This design was run with a modified .lib file in place of the original IHP SG13G2 PDK's. Gate delays, capacitances and power were changed (see the excerpt below), so these are not the results of the original IHP SG13G2. The PDK's .lef, .gds and wire RC files are unchanged.

File: src/rtl/wave_shaper_pwm.sv
// Shapes the Wavegen sawtooth phase into one of four waveforms, scales it by
// volume and drives a 1-bit PWM output whose level is reloaded once per period.
module wave_shaper_pwm #(
    parameter int PWM_BITS = 11,
    parameter int VOL_BITS = 4
) (
    input  logic                clk,
    input  logic                rst,
    input  logic [PWM_BITS-1:0] phase,
    input  logic [1:0]          wave_sel,
    input  logic [VOL_BITS-1:0] volume,
    input  logic                enable,
    output logic                pwm_out,
    output logic                sample_strobe,
    output logic [PWM_BITS-1:0] level
);

    localparam int PROD_BITS = PWM_BITS + VOL_BITS;
    localparam logic [PWM_BITS-1:0] ALL_ONES    = '1;
    localparam logic [PWM_BITS-1:0] CNT_LAST    = ALL_ONES;
    localparam logic [PWM_BITS-1:0] CNT_CAPTURE = ALL_ONES - 1'b1;

    logic [PWM_BITS-1:0]  cnt_reg;
    logic [PWM_BITS-1:0]  phase_q_reg;
    logic [PWM_BITS-1:0]  tri_fold;
    logic [PWM_BITS-1:0]  shape_next;
    logic [PWM_BITS-1:0]  level_next;
    logic [PROD_BITS-1:0] partial [VOL_BITS];
    logic [PROD_BITS-1:0] product;

    // Triangle: the lower phase bits doubled, mirrored in the upper half-period.
    assign tri_fold = {phase_q_reg[PWM_BITS-2:0], 1'b0};

    always_comb begin
        shape_next = phase_q_reg;
        case (wave_sel)
            2'b00:   shape_next = phase_q_reg;
            2'b01:   shape_next = phase_q_reg[PWM_BITS-1] ? ALL_ONES : '0;
            2'b10:   shape_next = phase_q_reg[PWM_BITS-1] ? (ALL_ONES - tri_fold) : tri_fold;
            default: shape_next = ALL_ONES - phase_q_reg;
        endcase
    end

    // Shift-and-add multiply: one partial product per volume bit.
    genvar gi;
    generate
        for (gi = 0; gi < VOL_BITS; gi++) begin : g_pp
            assign partial[gi] = volume[gi] ? (PROD_BITS'(shape_next) << gi) : '0;
        end
    endgenerate

    always_comb begin
        product = '0;
        for (int i = 0; i < VOL_BITS; i++) begin
            product = product + partial[i];
        end
    end

    // Dropping the low VOL_BITS divides by 2^VOL_BITS with truncation.
    assign level_next = product[PROD_BITS-1:VOL_BITS];

    always_ff @(posedge clk or posedge rst) begin
        if (rst) begin
            cnt_reg       <= '0;
            phase_q_reg   <= '0;
            level         <= '0;
            pwm_out       <= 1'b0;
            sample_strobe <= 1'b0;
        end else begin
            sample_strobe <= enable && (cnt_reg == CNT_LAST);
            if (enable) begin
                cnt_reg <= cnt_reg + 1'b1;
                pwm_out <= (cnt_reg < level);
                if (cnt_reg == CNT_CAPTURE) begin
                    phase_q_reg <= phase;
                end
                if (cnt_reg == CNT_LAST) begin
                    level <= level_next;
                end
            end else begin
                pwm_out <= 1'b0;
            end
        end
    end

endmodule

File: config.mk
export PLATFORM = ihp-sg13g2
export DESIGN_NAME = wave_shaper_pwm
export DESIGN_NICKNAME = d
export VERILOG_FILES = /design/src/rtl/wave_shaper_pwm.sv
export SDC_FILE = /design/constraint.sdc
export NUM_CORES = 1
export LEC_CHECK = 0
export ABC_AREA = 0
export CORE_ASPECT_RATIO = 2
export CORE_MARGIN = 35
export CORE_UTILIZATION = 61
export CTS_CLUSTER_SIZE = 7
export DETAILED_ROUTE_END_ITERATION = 16
export DONT_BUFFER_PORTS = 1
export GPL_ROUTABILITY_DRIVEN = 1
export LIB_FILES = /design/modified/sg13g2_stdcell_typ_1p20V_25C.lib
export PLACE_DENSITY = 0.89
export SLEW_MARGIN = 20
export SYNTH_ARGS = -nofsm -noshare
export SYNTH_HDL_FRONTEND = slang
export SYNTH_SLANG_ARGS = --single-unit
File: constraint.sdc
create_clock -name clk -period 2.92 [get_ports clk]
set_input_delay 0.584 -clock clk [delete_from_list [all_inputs] [get_ports clk]]
set_output_delay 0.584 -clock clk [all_outputs]
set_load 0.05 [all_outputs]
File: ihp-sg13g2_excerpts/config.mk
# Some lines of ihp-sg13g2/config.mk
# The design's config.mk overrides what is set with ?=.
export DONT_USE_CELLS += \
sg13g2_lgcp_1 \
sg13g2_sighold \
sg13g2_slgcp_1 \
sg13g2_dfrbp_2
export CORE_MARGIN ?= 17.5
export PLACE_DENSITY ?= 0.65
export MIN_ROUTING_LAYER    ?= Metal2
export MAX_ROUTING_LAYER    ?= Metal5
File: ihp-sg13g2_excerpts/tech.lef
# Some lines of ihp-sg13g2/lef/sg13g2_tech.lef
LAYER Metal1
  TYPE ROUTING ;
  DIRECTION HORIZONTAL ;
  PITCH 0.42 ;
  WIDTH 0.16 ;
END Metal1
LAYER Metal2
  TYPE ROUTING ;
  DIRECTION VERTICAL ;
  PITCH 0.48 ;
  WIDTH 0.20 ;
END Metal2
LAYER Metal3
  TYPE ROUTING ;
  DIRECTION HORIZONTAL ;
  PITCH 0.42 ;
  WIDTH 0.20 ;
END Metal3
LAYER Metal4
  TYPE ROUTING ;
  DIRECTION VERTICAL ;
  PITCH 0.48 ;
  WIDTH 0.20 ;
END Metal4
LAYER Metal5
  TYPE ROUTING ;
  DIRECTION HORIZONTAL ;
  PITCH 0.42 ;
  WIDTH 0.20 ;
END Metal5
# Some lines of ihp-sg13g2/lef/sg13g2_stdcell.lef
SITE CoreSite
  CLASS CORE ;
  SIZE 0.48 BY 3.78 ;
END CoreSite
File: ihp-sg13g2_excerpts/setRC.tcl
# Some lines of ihp-sg13g2/setRC.tcl
# kohm/um and pF/um, for estimates until the routed wires are extracted.
set_layer_rc -layer Metal2 -resistance 2.53519E-03 -capacitance 1.69121E-04
set_layer_rc -layer Metal3 -resistance 1.54329E-03 -capacitance 1.82832E-04
set_layer_rc -layer Metal4 -resistance 6.31424E-04 -capacitance 1.66454E-04
set_layer_rc -layer Metal5 -resistance 6.84051E-04 -capacitance 8.57431E-05
set_wire_rc -signal -resistance 2.07259E-03 -capacitance 1.73072E-04
set_wire_rc -clock -resistance 2.48603E-03 -capacitance 1.44812E-04
File: ihp-sg13g2_excerpts/modified/cells.lib
/* modified .lib (not the original values) */
/* An excerpt, not the whole library; the values are the modified ones that the flow read. Cells:
   for some kinds of gate, the type with the most instances after synthesis of run 1. It also covers
   part of the worst setup path after synthesis of run 1. Some of that path's arcs have their delay
   table, with only the index points near the path's slews and loads. Where several tables fit an
   arc's edges, the slowest sets its delay; tables that set no delay on this path are left out.
   Further tables are examples, with their first few index points only. Other cells, attributes and
   tables are omitted. */
/* /design/modified/sg13g2_stdcell_typ_1p20V_25C.lib (modified) */
library (sg13g2_stdcell_typ_1p20V_25C) {
  delay_model : table_lookup;
  capacitive_load_unit (1,pf);
  leakage_power_unit : "1pW";
  time_unit : "1ns";
  voltage_unit : "1V";
  input_threshold_pct_fall : 50;
  input_threshold_pct_rise : 50;
  nom_voltage : 1.2;
  output_threshold_pct_fall : 50;
  output_threshold_pct_rise : 50;
  slew_lower_threshold_pct_fall : 20;
  slew_lower_threshold_pct_rise : 20;
  slew_upper_threshold_pct_fall : 80;
  slew_upper_threshold_pct_rise : 80;
  power_lut_template (POWER_7x7ds1) {
    variable_1 : input_transition_time;
    variable_2 : total_output_net_capacitance;
  }
  lu_table_template (TIMING_DELAY_7x7ds1) {
    variable_1 : input_net_transition;
    variable_2 : total_output_net_capacitance;
  }
  power_lut_template (passive_POWER_7x1ds1) {
    variable_1 : input_transition_time;
  }
  cell (sg13g2_a21o_1) {
    area : 12.7008;
    pin (X) {
      direction : "output";
      function : "((A1*A2)+B1)";
      timing () {
        related_pin : "A2";
        timing_sense : positive_unate;
        timing_type : combinational;
        when : "!B1";
        cell_fall (TIMING_DELAY_7x7ds1) {
          index_1 ("0.0966, 0.174, 0.3294");
          index_2 ("0.001, 0.0234, 0.039");
          values ( \
            "0.14103, 0.210728, 0.249374", \
            "0.164302, 0.235472, 0.274436", \
            "0.199031, 0.27346, 0.312869" \
          );
        }
      }
    }
    pin (A1) {
      direction : "input";
      capacitance : 0.00320674;
    }
    pin (A2) {
      direction : "input";
      capacitance : 0.00331266;
    }
    pin (B1) {
      direction : "input";
      capacitance : 0.00310532;
    }
  }
  cell (sg13g2_a21oi_1) {
    area : 9.072;
    cell_leakage_power : 147.675;
    pin (Y) {
      direction : "output";
      function : "!((A1*A2)+B1)";
    }
    pin (A1) {
      direction : "input";
      capacitance : 0.00355643;
    }
    pin (A2) {
      direction : "input";
      capacitance : 0.0035984;
    }
    pin (B1) {
      direction : "input";
      capacitance : 0.00339638;
    }
  }
  cell (sg13g2_a22oi_1) {
    area : 10.8486;
    pin (Y) {
      direction : "output";
      function : "!((A1*A2)+(B1*B2))";
      timing () {
        related_pin : "A2";
        timing_sense : negative_unate;
        timing_type : combinational;
        when : "(A1 * B1)";
        cell_fall (TIMING_DELAY_7x7ds1) {
          index_1 ("0.0966, 0.174");
          index_2 ("0.001, 0.0234");
          values ( \
            "0.0840711, 0.193332", \
            "0.106047, 0.228278" \
          );
        }
      }
    }
    pin (A1) {
      direction : "input";
      capacitance : 0.00366226;
    }
    pin (A2) {
      direction : "input";
      capacitance : 0.00365291;
    }
    pin (B1) {
      direction : "input";
      capacitance : 0.00358469;
    }
    pin (B2) {
      direction : "input";
      capacitance : 0.00355816;
    }
  }
  cell (sg13g2_and2_1) {
    area : 9.072;
    cell_leakage_power : 156.875;
    pin (X) {
      direction : "output";
      function : "(A*B)";
      timing () {
        related_pin : "A";
        timing_sense : positive_unate;
        timing_type : combinational;
        cell_rise (TIMING_DELAY_7x7ds1) {
          index_1 ("0.0186, 0.0966");
          index_2 ("0.001, 0.0234");
          values ( \
            "0.0696124, 0.141836", \
            "0.103412, 0.176657" \
          );
        }
      }
    }
    pin (A) {
      direction : "input";
      capacitance : 0.00315277;
    }
    pin (B) {
      direction : "input";
      capacitance : 0.00314479;
    }
  }
  cell (sg13g2_buf_1) {
    area : 7.2576;
    cell_leakage_power : 123.555;
    pin (X) {
      direction : "output";
      function : "A";
    }
    pin (A) {
      direction : "input";
      capacitance : 0.00235393;
    }
  }
  cell (sg13g2_buf_16) {
    area : 45.36;
    pin (X) {
      direction : "output";
      function : "A";
      timing () {
        related_pin : "A";
        timing_sense : positive_unate;
        timing_type : combinational;
        cell_rise (TIMING_DELAY_7x7ds1) {
          index_1 ("0.0186, 0.0966");
          index_2 ("0.001, 0.3744");
          values ( \
            "0.0582084, 0.13514", \
            "0.0973544, 0.175527" \
          );
        }
      }
    }
    pin (A) {
      direction : "input";
      capacitance : 0.0177319;
    }
  }
  cell (sg13g2_dfrbpq_1) {
    area : 48.9888;
    cell_leakage_power : 495.201;
    pin (Q) {
      direction : "output";
      function : "IQ";
      timing () {
        related_pin : "CLK";
        timing_sense : non_unate;
        timing_type : rising_edge;
        cell_rise (TIMING_DELAY_7x7ds1) {
          index_1 ("0.0186, 0.0966");
          index_2 ("0.001, 0.0234, 0.039");
          values ( \
            "0.112545, 0.15952, 0.190708", \
            "0.139596, 0.186985, 0.218256" \
          );
        }
      }
    }
    pin (CLK) {
      direction : "input";
      capacitance : 0.00301895;
      internal_power () {
        rise_power (passive_POWER_7x1ds1) {
          index_1 ("0.0186, 0.0966");
          values ( \
            "0.0113782, 0.0109803" \
          );
        }
      }
    }
    pin (D) {
      direction : "input";
      capacitance : 0.00154739;
    }
    pin (RESET_B) {
      direction : "input";
      capacitance : 0.00554446;
    }
    ff (IQ,IQN) {
      clear : "RESET_B'";
      clocked_on : "CLK";
      next_state : "D";
    }
  }
  cell (sg13g2_inv_1) {
    area : 5.4432;
    cell_leakage_power : 45.9923;
    pin (Y) {
      direction : "output";
      function : "!(A)";
      timing () {
        related_pin : "A";
        timing_sense : negative_unate;
        timing_type : combinational;
        cell_rise (TIMING_DELAY_7x7ds1) {
          index_1 ("0.0186, 0.0966");
          index_2 ("0.001, 0.0234");
          values ( \
            "0.0135727, 0.056032", \
            "0.02629, 0.0840701" \
          );
        }
      }
    }
    pin (A) {
      direction : "input";
      capacitance : 0.00355564;
    }
  }
  cell (sg13g2_mux2_1) {
    area : 18.144;
    cell_leakage_power : 298.07;
    pin (X) {
      direction : "output";
      function : "(!S*A0)+(S*A1)";
      timing () {
        related_pin : "A0";
        timing_sense : positive_unate;
        timing_type : combinational;
        cell_rise (TIMING_DELAY_7x7ds1) {
          index_1 ("0.0186, 0.0966, 0.174");
          index_2 ("0.001, 0.0234, 0.039");
          values ( \
            "0.0863164, 0.163473, 0.211971", \
            "0.125117, 0.202637, 0.251241", \
            "0.151521, 0.230016, 0.278776" \
          );
        }
      }
    }
    pin (A0) {
      direction : "input";
      capacitance : 0.00350349;
    }
    pin (A1) {
      direction : "input";
      capacitance : 0.00363461;
    }
    pin (S) {
      direction : "input";
      capacitance : 0.00636339;
    }
  }
  cell (sg13g2_nand2_1) {
    area : 7.2576;
    cell_leakage_power : 86.9328;
    pin (Y) {
      direction : "output";
      function : "!(A*B)";
      timing () {
        related_pin : "A";
        timing_sense : negative_unate;
        timing_type : combinational;
        cell_rise (TIMING_DELAY_7x7ds1) {
          index_1 ("0.0186, 0.0966");
          index_2 ("0.001, 0.0234, 0.039");
          values ( \
            "0.0165841, 0.063408, 0.0949701", \
            "0.0319051, 0.0945445, 0.127232" \
          );
        }
      }
      internal_power () {
        related_pin : "B";
        rise_power (POWER_7x7ds1) {
          index_1 ("0.0186, 0.0966, 0.174");
          index_2 ("0.001, 0.0234");
          values ( \
            "0.00201406, 0.00216639", \
            "0.00185655, 0.00202584", \
            "0.00197667, 0.00196217" \
          );
        }
      }
    }
    pin (A) {
      direction : "input";
      capacitance : 0.00380943;
    }
    pin (B) {
      direction : "input";
      capacitance : 0.00393112;
    }
  }
  cell (sg13g2_nor2_1) {
    area : 7.2576;
    cell_leakage_power : 97.8497;
    pin (Y) {
      direction : "output";
      function : "!(A+B)";
      timing () {
        related_pin : "A";
        timing_sense : negative_unate;
        timing_type : combinational;
        cell_fall (TIMING_DELAY_7x7ds1) {
          index_1 ("0.0186, 0.0966, 0.174");
          index_2 ("0.001, 0.0234");
          values ( \
            "0.029422, 0.0896916", \
            "0.0601809, 0.144199", \
            "0.0778201, 0.185615" \
          );
        }
      }
    }
    pin (A) {
      direction : "input";
      capacitance : 0.00459143;
    }
    pin (B) {
      direction : "input";
      capacitance : 0.00440778;
    }
  }
  cell (sg13g2_nor2b_1) {
    area : 9.072;
    pin (Y) {
      direction : "output";
      function : "!(A+!B_N)";
      timing () {
        related_pin : "B_N";
        timing_sense : positive_unate;
        timing_type : combinational;
        cell_rise (TIMING_DELAY_7x7ds1) {
          index_1 ("0.0186, 0.0966, 0.174");
          index_2 ("0.001, 0.0234");
          values ( \
            "0.084112, 0.237743", \
            "0.123352, 0.277272", \
            "0.148577, 0.302709" \
          );
        }
      }
    }
    pin (A) {
      direction : "input";
      capacitance : 0.00441445;
    }
    pin (B_N) {
      direction : "input";
      capacitance : 0.00342155;
    }
  }
  cell (sg13g2_o21ai_1) {
    area : 9.072;
    cell_leakage_power : 113.976;
    pin (Y) {
      direction : "output";
      function : "!((A1+A2)*B1)";
      timing () {
        related_pin : "A2";
        timing_sense : negative_unate;
        timing_type : combinational;
        cell_fall (TIMING_DELAY_7x7ds1) {
          index_1 ("0.0186, 0.0966");
          index_2 ("0.001, 0.0234");
          values ( \
            "0.0381427, 0.129663", \
            "0.0606886, 0.163679" \
          );
        }
      }
    }
    pin (A1) {
      direction : "input";
      capacitance : 0.00350641;
    }
    pin (A2) {
      direction : "input";
      capacitance : 0.00347422;
    }
    pin (B1) {
      direction : "input";
      capacitance : 0.00333802;
    }
  }
  cell (sg13g2_or2_1) {
    area : 9.072;
    cell_leakage_power : 79.2775;
    pin (X) {
      direction : "output";
      function : "(A+B)";
      timing () {
        related_pin : "A";
        timing_sense : positive_unate;
        timing_type : combinational;
        cell_rise (TIMING_DELAY_7x7ds1) {
          index_1 ("0.0186, 0.0966, 0.174");
          index_2 ("0.001, 0.0234, 0.039");
          values ( \
            "0.0360747, 0.0782982, 0.106095", \
            "0.0598595, 0.102418, 0.130249", \
            "0.0751981, 0.118313, 0.146118" \
          );
        }
      }
    }
    pin (A) {
      direction : "input";
      capacitance : 0.00306125;
    }
    pin (B) {
      direction : "input";
      capacitance : 0.00284843;
    }
  }
  cell (sg13g2_xnor2_1) {
    area : 14.5152;
    cell_leakage_power : 222.034;
    pin (Y) {
      direction : "output";
      function : "!(A^B)";
      timing () {
        related_pin : "A";
        timing_sense : positive_unate;
        timing_type : combinational;
        when : "B";
        cell_rise (TIMING_DELAY_7x7ds1) {
          index_1 ("0.0186, 0.0966, 0.174");
          index_2 ("0.001, 0.0234, 0.039, 0.0648");
          values ( \
            "0.0751125, 0.14513, 0.189687, 0.263241", \
            "0.107027, 0.178059, 0.222835, 0.296498", \
            "0.128858, 0.201034, 0.245984, 0.319691" \
          );
        }
      }
      timing () {
        related_pin : "A";
        timing_sense : non_unate;
        timing_type : combinational;
        cell_rise (TIMING_DELAY_7x7ds1) {
          index_1 ("0.0186, 0.0966, 0.174");
          index_2 ("0.001, 0.0234, 0.039, 0.0648");
          values ( \
            "0.056028, 0.192007, 0.284637, 0.437865", \
            "0.0843959, 0.22514, 0.318145, 0.471469", \
            "0.102019, 0.253758, 0.347566, 0.50095" \
          );
        }
      }
      internal_power () {
        related_pin : "B";
        rise_power (POWER_7x7ds1) {
          index_1 ("0.0186, 0.0966");
          index_2 ("0.001, 0.0234, 0.039");
          values ( \
            "0.00835239, 0.00831768, 0.00812819", \
            "0.00799834, 0.00816388, 0.00812365" \
          );
        }
      }
    }
    pin (A) {
      direction : "input";
      capacitance : 0.00781429;
    }
    pin (B) {
      direction : "input";
      capacitance : 0.00707275;
    }
  }
}
(results with the modified .lib)
## Use of the excerpt's cells after synthesis of run 1

Cells by type:

| cell | count | area (um2) |
|---|---|---|
| nand2_1 | 62 | 450.0 |
| xnor2_1 | 45 | 653.2 |
| dfrbpq_1 | 35 | 1714.6 |
| o21ai_1 | 35 | 317.5 |
| a21oi_1 | 30 | 272.2 |
| nor2_1 | 29 | 210.5 |
| inv_1 | 28 | 152.4 |
| a21o_1 | 22 | 279.4 |
| a22oi_1 | 21 | 227.8 |
| buf_1 | 20 | 145.2 |
| and2_1 | 19 | 172.4 |
| mux2_1 | 15 | 272.2 |
| or2_1 | 15 | 136.1 |
| nor2b_1 | 13 | 117.9 |
| buf_16 | 4 | 181.4 |
| other types (21) | 121 | 1469.7 |
| total | 514 | 6772.4 |

## Worst setup path after synthesis of run 1, arc by arc

OpenSTA, ideal clock, no wires.

- Path kind: input to register
- Input arrival: 0.5840 ns

Arc by arc:

| cell | pins | transitions | input transition (ns) | load capacitance (pF) | arc delay (ns) | output arrival (ns) |
|---|---|---|---|---|---|---|
| buf_16 | A -> X | rise -> rise | 0.0000 | 0.0602 | 0.0610 | 0.6450 |
| nor2b_1 | B_N -> Y | rise -> rise | 0.0292 | 0.0083 | 0.1392 | 0.7843 |
| a22oi_1 | A2 -> Y | rise -> fall | 0.1047 | 0.0174 | 0.1673 | 0.9515 |
| a21o_1 | A2 -> X | fall -> fall | 0.1375 | 0.0088 | 0.1777 | 1.1293 |
| buf_8 | A -> X | fall -> fall | 0.0486 | 0.0246 | 0.0891 | 1.2184 |
| xnor2_1 | A -> Y | fall -> rise | 0.0268 | 0.0072 | 0.0971 | 1.3155 |
| xor2_1 | B -> X | rise -> rise | 0.1090 | 0.0114 | 0.1753 | 1.4907 |
| xnor2_1 | A -> Y | rise -> rise | 0.1298 | 0.0276 | 0.2623 | 1.7530 |
| a221oi_1 | A2 -> Y | rise -> fall | 0.2637 | 0.0117 | 0.2065 | 1.9596 |
| nor3_2 | B -> Y | fall -> rise | 0.1515 | 0.0162 | 0.2011 | 2.1607 |
| nor2_1 | A -> Y | rise -> fall | 0.1722 | 0.0043 | 0.0932 | 2.2539 |
| nor2_1 | B -> Y | fall -> rise | 0.0613 | 0.0079 | 0.1060 | 2.3599 |
| xnor2_1 | A -> Y | rise -> rise | 0.1043 | 0.0037 | 0.1177 | 2.4776 |
| o21ai_1 | A2 -> Y | rise -> fall | 0.0781 | 0.0016 | 0.0578 | 2.5354 |

- Data arrival time: 2.5354 ns
- Data required time: 2.8285 ns
- Slack: 0.2931 ns

(results with the modified .lib)
==> summary.md, run 1 <==
| Metric | Value |
|---|---|
| Outcome | completed |
| Initial Util | 0.634 |
| Initial antenna violation count | 0 |
| Hold Path Class | reg2reg |
| Io pins | 33 |
| Die width | 145 um |
| Max-cap violation count | 0 |
| # Taps | 0 |
| Total length of routed wires | 12.7 mm |
| Sink Count | 35 |
| Max-fanout violation count | 0 |
| Slew margin rel. | 0.762 |
| Yosys reg bits | 35 |
| Cell Pwr Density | 230 nW/um2 |
| Hpwl dp | approximately 11 mm |
| Worst skew pair latency | ~0.18 ns |
| Area Overhead vs Synth | -2.25% |
| Hold path start | cnt_reg[7] |
| Setup ws final | approximately 0.23 ns |
| Setup TNS | 0 ns |
| GRT Total Usage | 0.0531 |
| First-pass GRT wire length | 19.6 mm |
| Worst slack, placed | about 0.065 ns |
| Worst-path maximum fanout | 28 |
| Hold path depth | 1 |
| Port buffer count | 0 |
| Synth Instances | ~510 |
| Die height | between 200 and 250 um |
| Signal arrival time at the worst endpoint | approximately 2.8 ns |
| TritonCTS Buffers | 9 |
| Vias/cell | around 7 |
| Yosys top cell area share | 0.253 |
| H-tree levels | 3 |
| Largest net degree at the start of global routing | 29 |
| Starting DRC count in detailed routing | about 290 |
| Minimum clock period | ~2.7 ns |
| Fillers | ~600 |
| Root cell of the clock tree | buf_8 |
| Post-CTS sizing | 0 |
| Reg2Reg Setup Slack | about 0.25 ns |
| Post-route ant nets | 0 |
| Synthesized area per cell | 13.2 um2 |
| Core outline area | around 11,000 um2 |
| Clock Path Buffers | 2 |
| Global placer's final weighted congestion | between 0.4 and 0.5 |
| CTS tree | done |
| Clock transition at path regs | 0.03 ns |
| Ranking of synthesized cells by area | dfrbpq_1 25%, xnor2_1 9.6%, nand2_1 6.6% |
| Share of cells above drive strength 1 | 0.0413 |
| Pleak | roughly 280 nW |
| Die ar. | 31,700 um2 |
| Post-layout net count | 525 |
| Worst r2r path cells | 14 |
| Final setup fails | 0 |
| Worst Setup Path Type | in2reg |
| Hold worst-path end | cnt_reg[7] |
| Vias in the first global route | 3,007 |
| Sequential fraction of the synthesis area | 0.253 |
| Yosys warning count | 1 |
| Cell taking the most area after synthesis | dfrbpq_1 |
| Critical Path Start Type | input pin |
| Post-route DRC | 0 |
| Peak supply drop | 0.00201 V |
| Via count | around 3,500 |
| Reg2reg start | phase_q_reg[10] |
| Final hold violations | 0 |
| Synth Net Count | around 530 |
| RSZ-0062 raised after global routing | no |
| # diodes | 0 |
| Post-synth top flop | dfrbpq_1 |
| Fmax | about 370 MHz |
| DRT Pass-1 Iters | 4 |
| Worst EP required | roughly 3 ns |
| Max-slew violations | 0 |
| Reg2reg end | level[9] |
| Tcrit/Tclk final | 0.923 |
| Synth cell types | 36 |
| Synth Cell Area | just under 7000 um2 |
| CP endpoint kind | register |
| Post-Route Skew | ~0.0041 ns |
| WL/cell | 25.0 um |
| Grt total ovfl | 0 |
| Cell row count | 38 |
| Least-Margin Pin Slew | 0.596 ns |
Yosys cell counts, types with 19 or more instances:
master,number
a22oi_1,21
dfrbpq_1,35
buf_1,20
a21oi_1,30
xnor2_1,45
nor2_1,29
and2_1,19
o21ai_1,35
a21o_1,22
nand3_1,24
nand2_1,62
inv_1,28
xor2_1,20
where the power goes:
part / switching, mW / total (mW) / internal (mW)
Clock: 0.136 / 0.412 / 0.276
Combinational: 0.188 / 0.327 / 0.140
Sequential: 0.0552 / 0.786 / 0.731
Total: 0.379 / 1.53 / 1.15
what timing repair did:
item	in CTS	in global routing
setup endpoints to repair	0	2
hold buffers	0	0
setup buffers	0	1
worst max-delay path by stage:
stage	start	end	slack (ns)	cells past startpoint
floorplan	wave_sel[0]	level[3]	0.29	14
global placement	wave_sel[0]	level[9]	0.13	13
detailed placement	wave_sel[0]	level[9]	0.07	13
CTS	wave_sel[0]	level[9]	0.24	13
global route	phase_q_reg[10]	level[9]	0.006	12
finish	wave_sel[0]	level[9]	0.23	13
kinds of logic (layout without fill, tap and decap cells):
logic type	after synthesis	after routing	synth area share
and+or+nand+nor	210	210	0.275
DFF	35	35	0.253
buffers and inverters	68	62	0.102
xor gates and xnor gates	65	65	0.139
AOI/OAI and AO/OA	121	121	0.190
muxes	15	15	0.0402
layout make-up:
class | instances | area, um2 | area share
Clock buffer | 9 | 212 | 0.0321
Clock inverter | 5 | 27.2 | 0.00411
Inverter | 28 | 152 | 0.0230
Multi-Input combinational cell | 411 | 4370 | 0.659
Sequential cell | 35 | 1710 | 0.259
Timing Repair Buffer | 20 | 149 | 0.0225
stage by stage:
step | power (mW) | hold slack [ns] | instances | util | instance area (um2)
2_1_floorplan | 1.09 | 0.209 | 514 | - | 6770
3_3_place_gp | 1.10 | 0.223 | 493 | 0.596 | 6370
3_5_place_dp | 1.11 | 0.231 | 493 | 0.596 | 6370
4_1_cts | 1.53 | 0.239 | 507 | 0.619 | 6610
5_1_grt | 1.58 | 0.243 | 508 | 0.620 | 6620
6_report | 1.53 | 0.233 | 508 | 0.620 | 6620
critical path, cell delays in order:
cell and delay, ns:
mux2_1 0.15, and2_1 0.11, a21o_1 0.21, buf_1 0.19, a21oi_1 0.12, o21ai_1 0.17
inv_1 0.04, a221oi_1 0.30, nor2_2 0.14, a21o_1 0.19, a221oi_1 0.32, a21o_1 0.21
nand3_1 0.04
metal layers:
metal	vias to the layer above	track usage	routed length, um
Metal5	-	0	0
Metal4	0	0.00507	1030
Metal3	152	0.0588	4170
Metal2	1558	0.161	7500
Metal1	1761	-	-
cell usage in the layout (no fill, tap or decap), types with 18 or more instances in the layout:
cell type  instances
a21oi_1           30
nand2_1           62
xnor2_1           45
xor2_1            20
buf_1             18
o21ai_1           35
and2_1            19
nand3_1           24
a22oi_1           21
nor2_1            29
inv_1             33
dfrbpq_1          35
a21o_1            22
Note: power is estimated with default switching activity, not from simulation.
==> run 2, diff against run 1 <==
--- a/config.mk
+++ b/config.mk
@@ -5,7 +5,7 @@
 export SDC_FILE = /design/constraint.sdc
 export NUM_CORES = 1
 export LEC_CHECK = 0
-export ABC_AREA = 0
+export ABC_AREA = 1
 export CORE_ASPECT_RATIO = 2
 export CORE_MARGIN = 35
 export CORE_UTILIZATION = 61
@@ -14,6 +14,7 @@
 export DONT_BUFFER_PORTS = 1
 export GPL_ROUTABILITY_DRIVEN = 1
 export LIB_FILES = /design/modified/sg13g2_stdcell_typ_1p20V_25C.lib
+export MAX_ROUTING_LAYER = Metal4
 export PLACE_DENSITY = 0.89
 export SLEW_MARGIN = 20
 export SYNTH_ARGS = -nofsm -noshare
==> constraint.sdc (replaced) <==
create_clock -name clk -period 3.4 [get_ports clk]
set_input_delay 0.68 -clock clk [delete_from_list [all_inputs] [get_ports clk]]
set_output_delay 0.68 -clock clk [all_outputs]
set_load 0.05 [all_outputs]
(results with the modified .lib)
==> summary.md, run 2 <==
| Metric | Value |
|---|---|
| Initial antenna violation count | 0 (unchanged) |
| Synth cell count leaders | 237 x nand2_1, 88 x inv_1, 49 x nand3_1 (was 62 x nand2_1, 45 x xnor2_1, 35 x dfrbpq_1, 35 x o21ai_1, 30 x a21oi_1) |
| Post-route DRC | 0 (unchanged) |
| H-tree levels | 3 (unchanged) |
| Hold Path Class | reg2reg (unchanged) |
| Setup ws final | 1.09 ns (was 0.226 ns) |
| CP most frequent cell | nand2_1 (was a21o_1) |
| Post-CTS setup buffer count | 0 (unchanged) |
| Final setup fails | 0 (unchanged) |
| # Taps | 0 (unchanged) |
| Setup TNS | 0 ns (unchanged) |
| Die width | 142 um (was 145 um) |
| Worst Setup Path Type | in2reg (unchanged) |
| Yosys top cell area share | 0.274 (was 0.253) |
| Sequential fraction of the synthesis area | 0.273 (was 0.253) |
| Cell Pwr Density | 244 nW/um2 (was 230 nW/um2) |
| Die height | 214 um (was 219 um) |
| WL/cell | 20.8 um (was 25.0 um) |
| CTS tree | done (unchanged) |
| Grt total ovfl | 0 (unchanged) |
| Vias/cell | 5.91 (was 6.83) |
| Share of cells above drive strength 1 | 0.0536 (was 0.0413) |
| Port buffer count | 0 (unchanged) |
| DRT Pass-1 Iters | 5 (was 4) |
| Post-Route Skew | 0.00341 ns (was 0.00410 ns) |
| Cell row count | 37 (was 38) |
| Synth cell types | 27 (was 36) |
| Least-Margin Pin Slew | 0.389 ns (was 0.596 ns) |
| Clock transition at path regs | 0.03 ns (about the same) |
| Outcome | completed (unchanged) |
| Area Overhead vs Synth | 0.982% (was -2.25%) |
| Sink Count | 35 (unchanged) |
| CP delay by family, top | simple AND/OR/NAND/NOR gates (was compound AO/OA/AOI/OAI gates) |
| Final hold violations | 0 (unchanged) |
| Post-Place Cell Area | 6100 um2 (was 6370 um2) |
| Die ar. | 30,300 um2 (was 31,700 um2) |
| Cell taking the most area after synthesis | nand2_1 (was dfrbpq_1) |
| Global placer's final weighted congestion | 0.619 (was 0.491) |
| Synth Cell Area | 6280 um2 (was 6770 um2) |
| Core outline area | 10,000 um2 (was 10,700 um2) |
| Fillers | 560 (was 586) |
| # diodes | 0 (unchanged) |
| Yosys reg bits | 35 (unchanged) |
| Max-fanout violation count | 0 (unchanged) |
| Synth Instances | 574 (was 514) |
| Starting DRC count in detailed routing | 252 (was 287) |
| Slew margin rel. | 0.845 (was 0.762) |
| Commonest non-fill, non-tap cell in the layout | nand2_1 (unchanged) |
| Clock Path Buffers | 2 (unchanged) |
| Most common cell in the synthesized netlist | nand2_1 (unchanged) |
| Ranking of synthesized cells by area | nand2_1 27%, dfrbpq_1 27%, inv_1 7.6% (was dfrbpq_1 25%, xnor2_1 9.6%, nand2_1 6.6%) |
| Worst slack, placed | 0.928 ns (was 0.0652 ns) |
| Peak supply drop | 0.00203 V (was 0.00201 V) |
| Signal arrival time at the worst endpoint | 2.39 ns (was 2.79 ns) |
| Finished Cell Area | 6340 um2 (was 6620 um2) |
| CP endpoint kind | register (unchanged) |
| TritonCTS Buffers | 9 (unchanged) |
| Fmax | approximately 430 MHz |
| RSZ-0062 raised after global routing | no (unchanged) |
| Worst-path maximum fanout | 10 (was 28) |
| Minimum clock period | roughly 2.3 ns |
| Total length of routed wires | 12.0 mm (was 12.7 mm) |
| Vias in the first global route | 3,002 (was 3,007) |
| Critical path's slowest cell | nand3_1 (was a221oi_1) |
| Buffers and inverters on the worst path | 4 (was 2) |
| Post-route ant nets | 0 (unchanged) |
| Largest net degree at the start of global routing | 13 (was 29) |
| Most frequent cells in the layout | 237 x nand2_1, 93 x inv_1, 49 x nand3_1 (was 62 x nand2_1, 45 x xnor2_1, 35 x o21ai_1, 35 x dfrbpq_1, 33 x inv_1) |
| Synthesized area per cell | 10.9 um2 (was 13.2 um2) |
| Io pins | 33 (unchanged) |
| Worst skew pair latency | 0.18 ns (about the same) |
| Critical Path Start Type | input pin (unchanged) |
| Tcrit/Tclk final | 0.678 |
| Max-slew violations | 0 (unchanged) |
| GRT Total Usage | 0.0755 (was 0.0531) |
| Initial Util | 0.628 (was 0.634) |
| Pleak | 248 nW (was 278 nW) |
| Worst EP required | 3.48 ns (was 3.01 ns) |
| Max-cap violation count | 0 (unchanged) |
| Post-CTS sizing | 0 (unchanged) |
| Hpwl dp | 10.1 mm (was 10.6 mm) |
| Yosys warning count | 1 (unchanged) |
| Critical Path Max Stage Delay | 0.26 ns (was 0.32 ns) |
| Post-layout net count | 595 (was 525) |
| Hold-fix buffers, CTS | 0 (unchanged) |
| Synth Net Count | 594 (was 534) |
| Post-synth top flop | dfrbpq_1 (unchanged) |
| First-pass GRT wire length | 18.8 mm (was 19.6 mm) |
| Via count | 3,417 (was 3,471) |
| Root cell of the clock tree | buf_8 (unchanged) |
-- run 2: through the flow --
stage                     instances  power (mW)  hold WS (ns)  utilization
after floorplan                 574        1.13         0.223            -
after global placement          564        1.17         0.247        0.610
after detailed placement        564        1.19         0.250        0.610
after CTS                       578        1.55         0.256        0.634
after global routing            578        1.63         0.274        0.634
final                           578        1.55         0.259        0.634
-- run 2: layout make-up --
cell class / count / area, um2 / share of cell area
clock inverters: 5 / 27.2 / 0.00429
repair buffers: 9 / 65.3 / 0.0103
inverters: 94 / 552 / 0.0870
flip-flops and latches: 35 / 1710 / 0.270
clock buffers: 9 / 212 / 0.0335
multi-input cells: 426 / 3770 / 0.595
-- run 2: cell families (layout without fill, tap and decap cells) --
family | count (synthesis) | in the layout | synth area share
simple gates | 353 | 353 | 0.454
buf+inv | 113 | 117 | 0.127
compound gates | 36 | 36 | 0.0546
flops | 35 | 35 | 0.273
xor+xnor | 26 | 26 | 0.0601
mux | 11 | 11 | 0.0318
-- run 2: final timing paths --
check                           depth (start not counted)         end  slack [ns]            start
max in group asynchronous                               4    level[5]        2.00              rst
worst max-delay path                                   28    level[6]        1.09      wave_sel[1]
min in group asynchronous                               1  cnt_reg[1]        0.65              rst
worst min-delay path                                    1  cnt_reg[0]        0.26       cnt_reg[0]
worst max register to register                         20    level[6]        1.29  phase_q_reg[10]
worst min register to register                          1  cnt_reg[0]        0.26       cnt_reg[0]
-- run 2: where the power goes --
part	switching (mW)	internal, mW
logic	0.265	0.164
registers	0.0917	0.671
clock network	0.121	0.237
total	0.478	1.07
-- run 2: routing by layer --
| metal | routed length [um] | track usage |
|---|---|---|
| Metal5 | 0 | - |
| Metal4 | 1100 | 0.00477 |
| Metal3 | 3960 | 0.0627 |
| Metal2 | 6970 | 0.163 |
==> run 3, diff against run 2 <==
--- a/config.mk
+++ b/config.mk
@@ -8,14 +8,14 @@
 export ABC_AREA = 1
 export CORE_ASPECT_RATIO = 2
 export CORE_MARGIN = 35
-export CORE_UTILIZATION = 61
+export CORE_UTILIZATION = 59
 export CTS_CLUSTER_SIZE = 7
 export DETAILED_ROUTE_END_ITERATION = 16
 export DONT_BUFFER_PORTS = 1
 export GPL_ROUTABILITY_DRIVEN = 1
 export LIB_FILES = /design/modified/sg13g2_stdcell_typ_1p20V_25C.lib
 export MAX_ROUTING_LAYER = Metal4
-export PLACE_DENSITY = 0.89
+export PLACE_DENSITY = 0.9
 export SLEW_MARGIN = 20
 export SYNTH_ARGS = -nofsm -noshare
 export SYNTH_HDL_FRONTEND = slang
==> constraint.sdc (replaced) <==
create_clock -name clk -period 1.92 [get_ports clk]
set_input_delay 0.384 -clock clk [delete_from_list [all_inputs] [get_ports clk]]
set_output_delay 0.384 -clock clk [all_outputs]
set_load 0.05 [all_outputs]
(results with the modified .lib)
==> summary.md, run 3 (synthesized netlist as in run 2, its figures left out) <==
| Metric | Value |
|---|---|
| Area Overhead vs Synth | 9.27% (was 0.982%) |
| Hold Path Class | reg2reg (unchanged) |
| Signal arrival time at the worst endpoint | 1.91 ns (was 2.39 ns) |
| Root cell of the clock tree | buf_8 (unchanged) |
| Cell row count | 37 (unchanged) |
| Post-placement cell count | 624 (was 564) |
| WL/cell | 19.9 um (was 20.8 um) |
| Worst skew pair latency | 0.18 ns (about the same) |
| Die ar. | 30,900 um2 (was 30,300 um2) |
| Slew margin rel. | 0.875 (was 0.845) |
| Share of cells above drive strength 1 | 0.0718 (was 0.0536) |
| Vias/cell | 5.78 (was 5.91) |
| Io pins | 33 (unchanged) |
| Buffers and inverters on the worst path | 6 (was 4) |
| Global placer's final weighted congestion | 0.610 (was 0.619) |
| Reg2Reg Setup Slack | 0.11 ns (was 1.29 ns) |
| Critical Path Max Stage Delay | 0.20 ns (was 0.26 ns) |
| GRT Total Usage | 0.0776 (was 0.0755) |
| Pleak | 235 nW (was 248 nW) |
| DRT Pass-1 Iters | 4 (was 5) |
| Post-route ant nets | 0 (unchanged) |
| TritonCTS Buffers | 9 (unchanged) |
| Final hold violations | 0 (unchanged) |
| Worst Setup Path Type | reg2reg (was in2reg) |
| Post-layout net count | 658 (was 595) |
| Footprint of the multi-input gates | 3790 um2 (was 3770 um2) |
| Via count | 3,704 (was 3,417) |
| Fillers | 532 (was 560) |
| Hpwl dp | 10.6 mm (was 10.1 mm) |
| Die width | 143 um (was 142 um) |
| Peak supply drop | 0.00267 V (was 0.00203 V) |
| Most frequent cells in the layout | 233 x nand2_1, 92 x inv_1, 63 x buf_1 (was 237 x nand2_1, 93 x inv_1, 49 x nand3_1) |
| Worst-path maximum fanout | 7 (was 10) |
| Port buffer count | 0 (unchanged) |
| Total length of routed wires | 12.8 mm (was 12.0 mm) |
| Worst slack, placed | -0.0442 ns (was 0.928 ns) |
| Post-route DRC | 0 (unchanged) |
| H-tree levels | 3 (unchanged) |
| Initial Util | 0.620 (was 0.628) |
| Total Power | 2.83 mW (was 1.55 mW) |
| Post-Route Skew | 0.00494 ns (was 0.00341 ns) |
| Finished Cell Area | 6860 um2 (was 6340 um2) |
| CTS tree | done (unchanged) |
| Post-Place Cell Area | 6570 um2 (was 6100 um2) |
| Tcrit/Tclk final | 0.943 |
| Largest net degree at the start of global routing | 13 (unchanged) |
| Minimum clock period | 1.81 ns |
| Cell Pwr Density | 412 nW/um2 (was 244 nW/um2) |
| FF/Latch Area | 1720 um2 (was 1710 um2) |
| Initial antenna violation count | 0 (unchanged) |
| First-pass GRT wire length | 19.8 mm (was 18.8 mm) |
| Clock transition at path regs | 0.03 ns (about the same) |
| Least-Margin Pin Slew | 0.314 ns (was 0.389 ns) |
| Commonest non-fill, non-tap cell in the layout | nand2_1 (unchanged) |
| Outcome | completed (unchanged) |
| Setup ws final | 0.109 ns (was 1.09 ns) |
| Max-fanout violation count | 0 (unchanged) |
| Final setup fails | 0 (unchanged) |
| CP delay by family, top | simple AND/OR/NAND/NOR gates (unchanged) |
| Sink Count | 35 (unchanged) |
| CP endpoint kind | register (unchanged) |
| Core outline area | 10,100 um2 (was 10,000 um2) |
| Vias in the first global route | 3,158 (was 3,002) |
| # Taps | 0 (unchanged) |
| Critical path's slowest cell | dfrbpq_2 (was nand3_1) |
| Core Util, Final | 0.677 (was 0.634) |
| Grt total ovfl | 0 (unchanged) |
| Fmax | about 550 MHz |
| CP most frequent cell | nand2_1 (unchanged) |
| Clock Path Buffers | 2 (unchanged) |
| Non-filler instance count after layout | 641 (was 578) |
| RSZ-0062 raised after global routing | yes (was no) |
| # diodes | 0 (unchanged) |
| Starting DRC count in detailed routing | 282 (was 252) |
| Critical Path Start Type | register (was input pin) |
| Max-cap violation count | 0 (unchanged) |
| Worst EP required | 2.02 ns (was 3.48 ns) |
| Die height | 216 um (was 214 um) |
| Max-slew violations | 0 (unchanged) |
| Critical-path cell list | inv_4 > nand3_1 > buf_8 > inv_8 > o21ai_1 > buf_2 > nand2_1 > inv_1 > nand2_1 > nand2_1 > nand2_1 > and2_1 > nand2_1 > nand4_1 > nand2_2 > xnor2_1 > nand2_1 > inv_1 > nand3_1 > nand2_2 > xnor2_1 > nand2_1 > nand2_1 |
## run 3: changes by cell type in the layout (fill, tap and decap cells not counted), sizes merged
cell | before | now
buf | 18 | 81
## run 3: timing repair
action,4_1_cts,5_1_grt
gates cloned,0,0
setup buffers,0,4
setup endpoints to repair,6,8
hold buffers,0,0
pin swaps,0,4
resized for setup,1,7
## run 3: through the flow
step | hold WS [ns] | setup TNS (ns)
after floorplan | 0.223 | -0.0720
after global placement | 0.247 | 0
after detailed placement | 0.247 | -0.191
after CTS | 0.254 | 0
after global routing | 0.265 | -0.117
final | 0.254 | 0
## run 3: final timing paths
| path | start | endpoint | depth (start not counted) |
|---|---|---|---|
| max | phase_q_reg[10] | level[7] | 23 |
| min | cnt_reg[0] | cnt_reg[0] | 1 |
| max reg2reg | phase_q_reg[10] | level[7] | 23 |
| min reg2reg | cnt_reg[0] | cnt_reg[0] | 1 |
| max in group asynchronous | rst | phase_q_reg[1] | 2 |
| min in group asynchronous | rst | cnt_reg[0] | 1 |
## run 3: routing by layer
metal	part of all wire	GRT usage	routed length, um
Metal5	0	-	0
Metal4	0.095	0.00325	1210
Metal3	0.32	0.0626	4140
Metal2	0.58	0.171	7410
## run 3: layout make-up
type / instances / area share
Sequential cell: 35 / 0.250
Clock inverter: 5 / 0.00397
Timing Repair Buffer: 72 / 0.0827
Multi-Input combinational cell: 426 / 0.552
Clock buffer: 9 / 0.0309
Inverter: 94 / 0.0806
## run 3: power breakdown
group	internal, mW	switching (mW)	total [mW]
Clock	0.420	0.212	0.632
Sequential	1.19	0.159	1.35
Combinational	0.354	0.496	0.850
Total	1.96	0.867	2.83
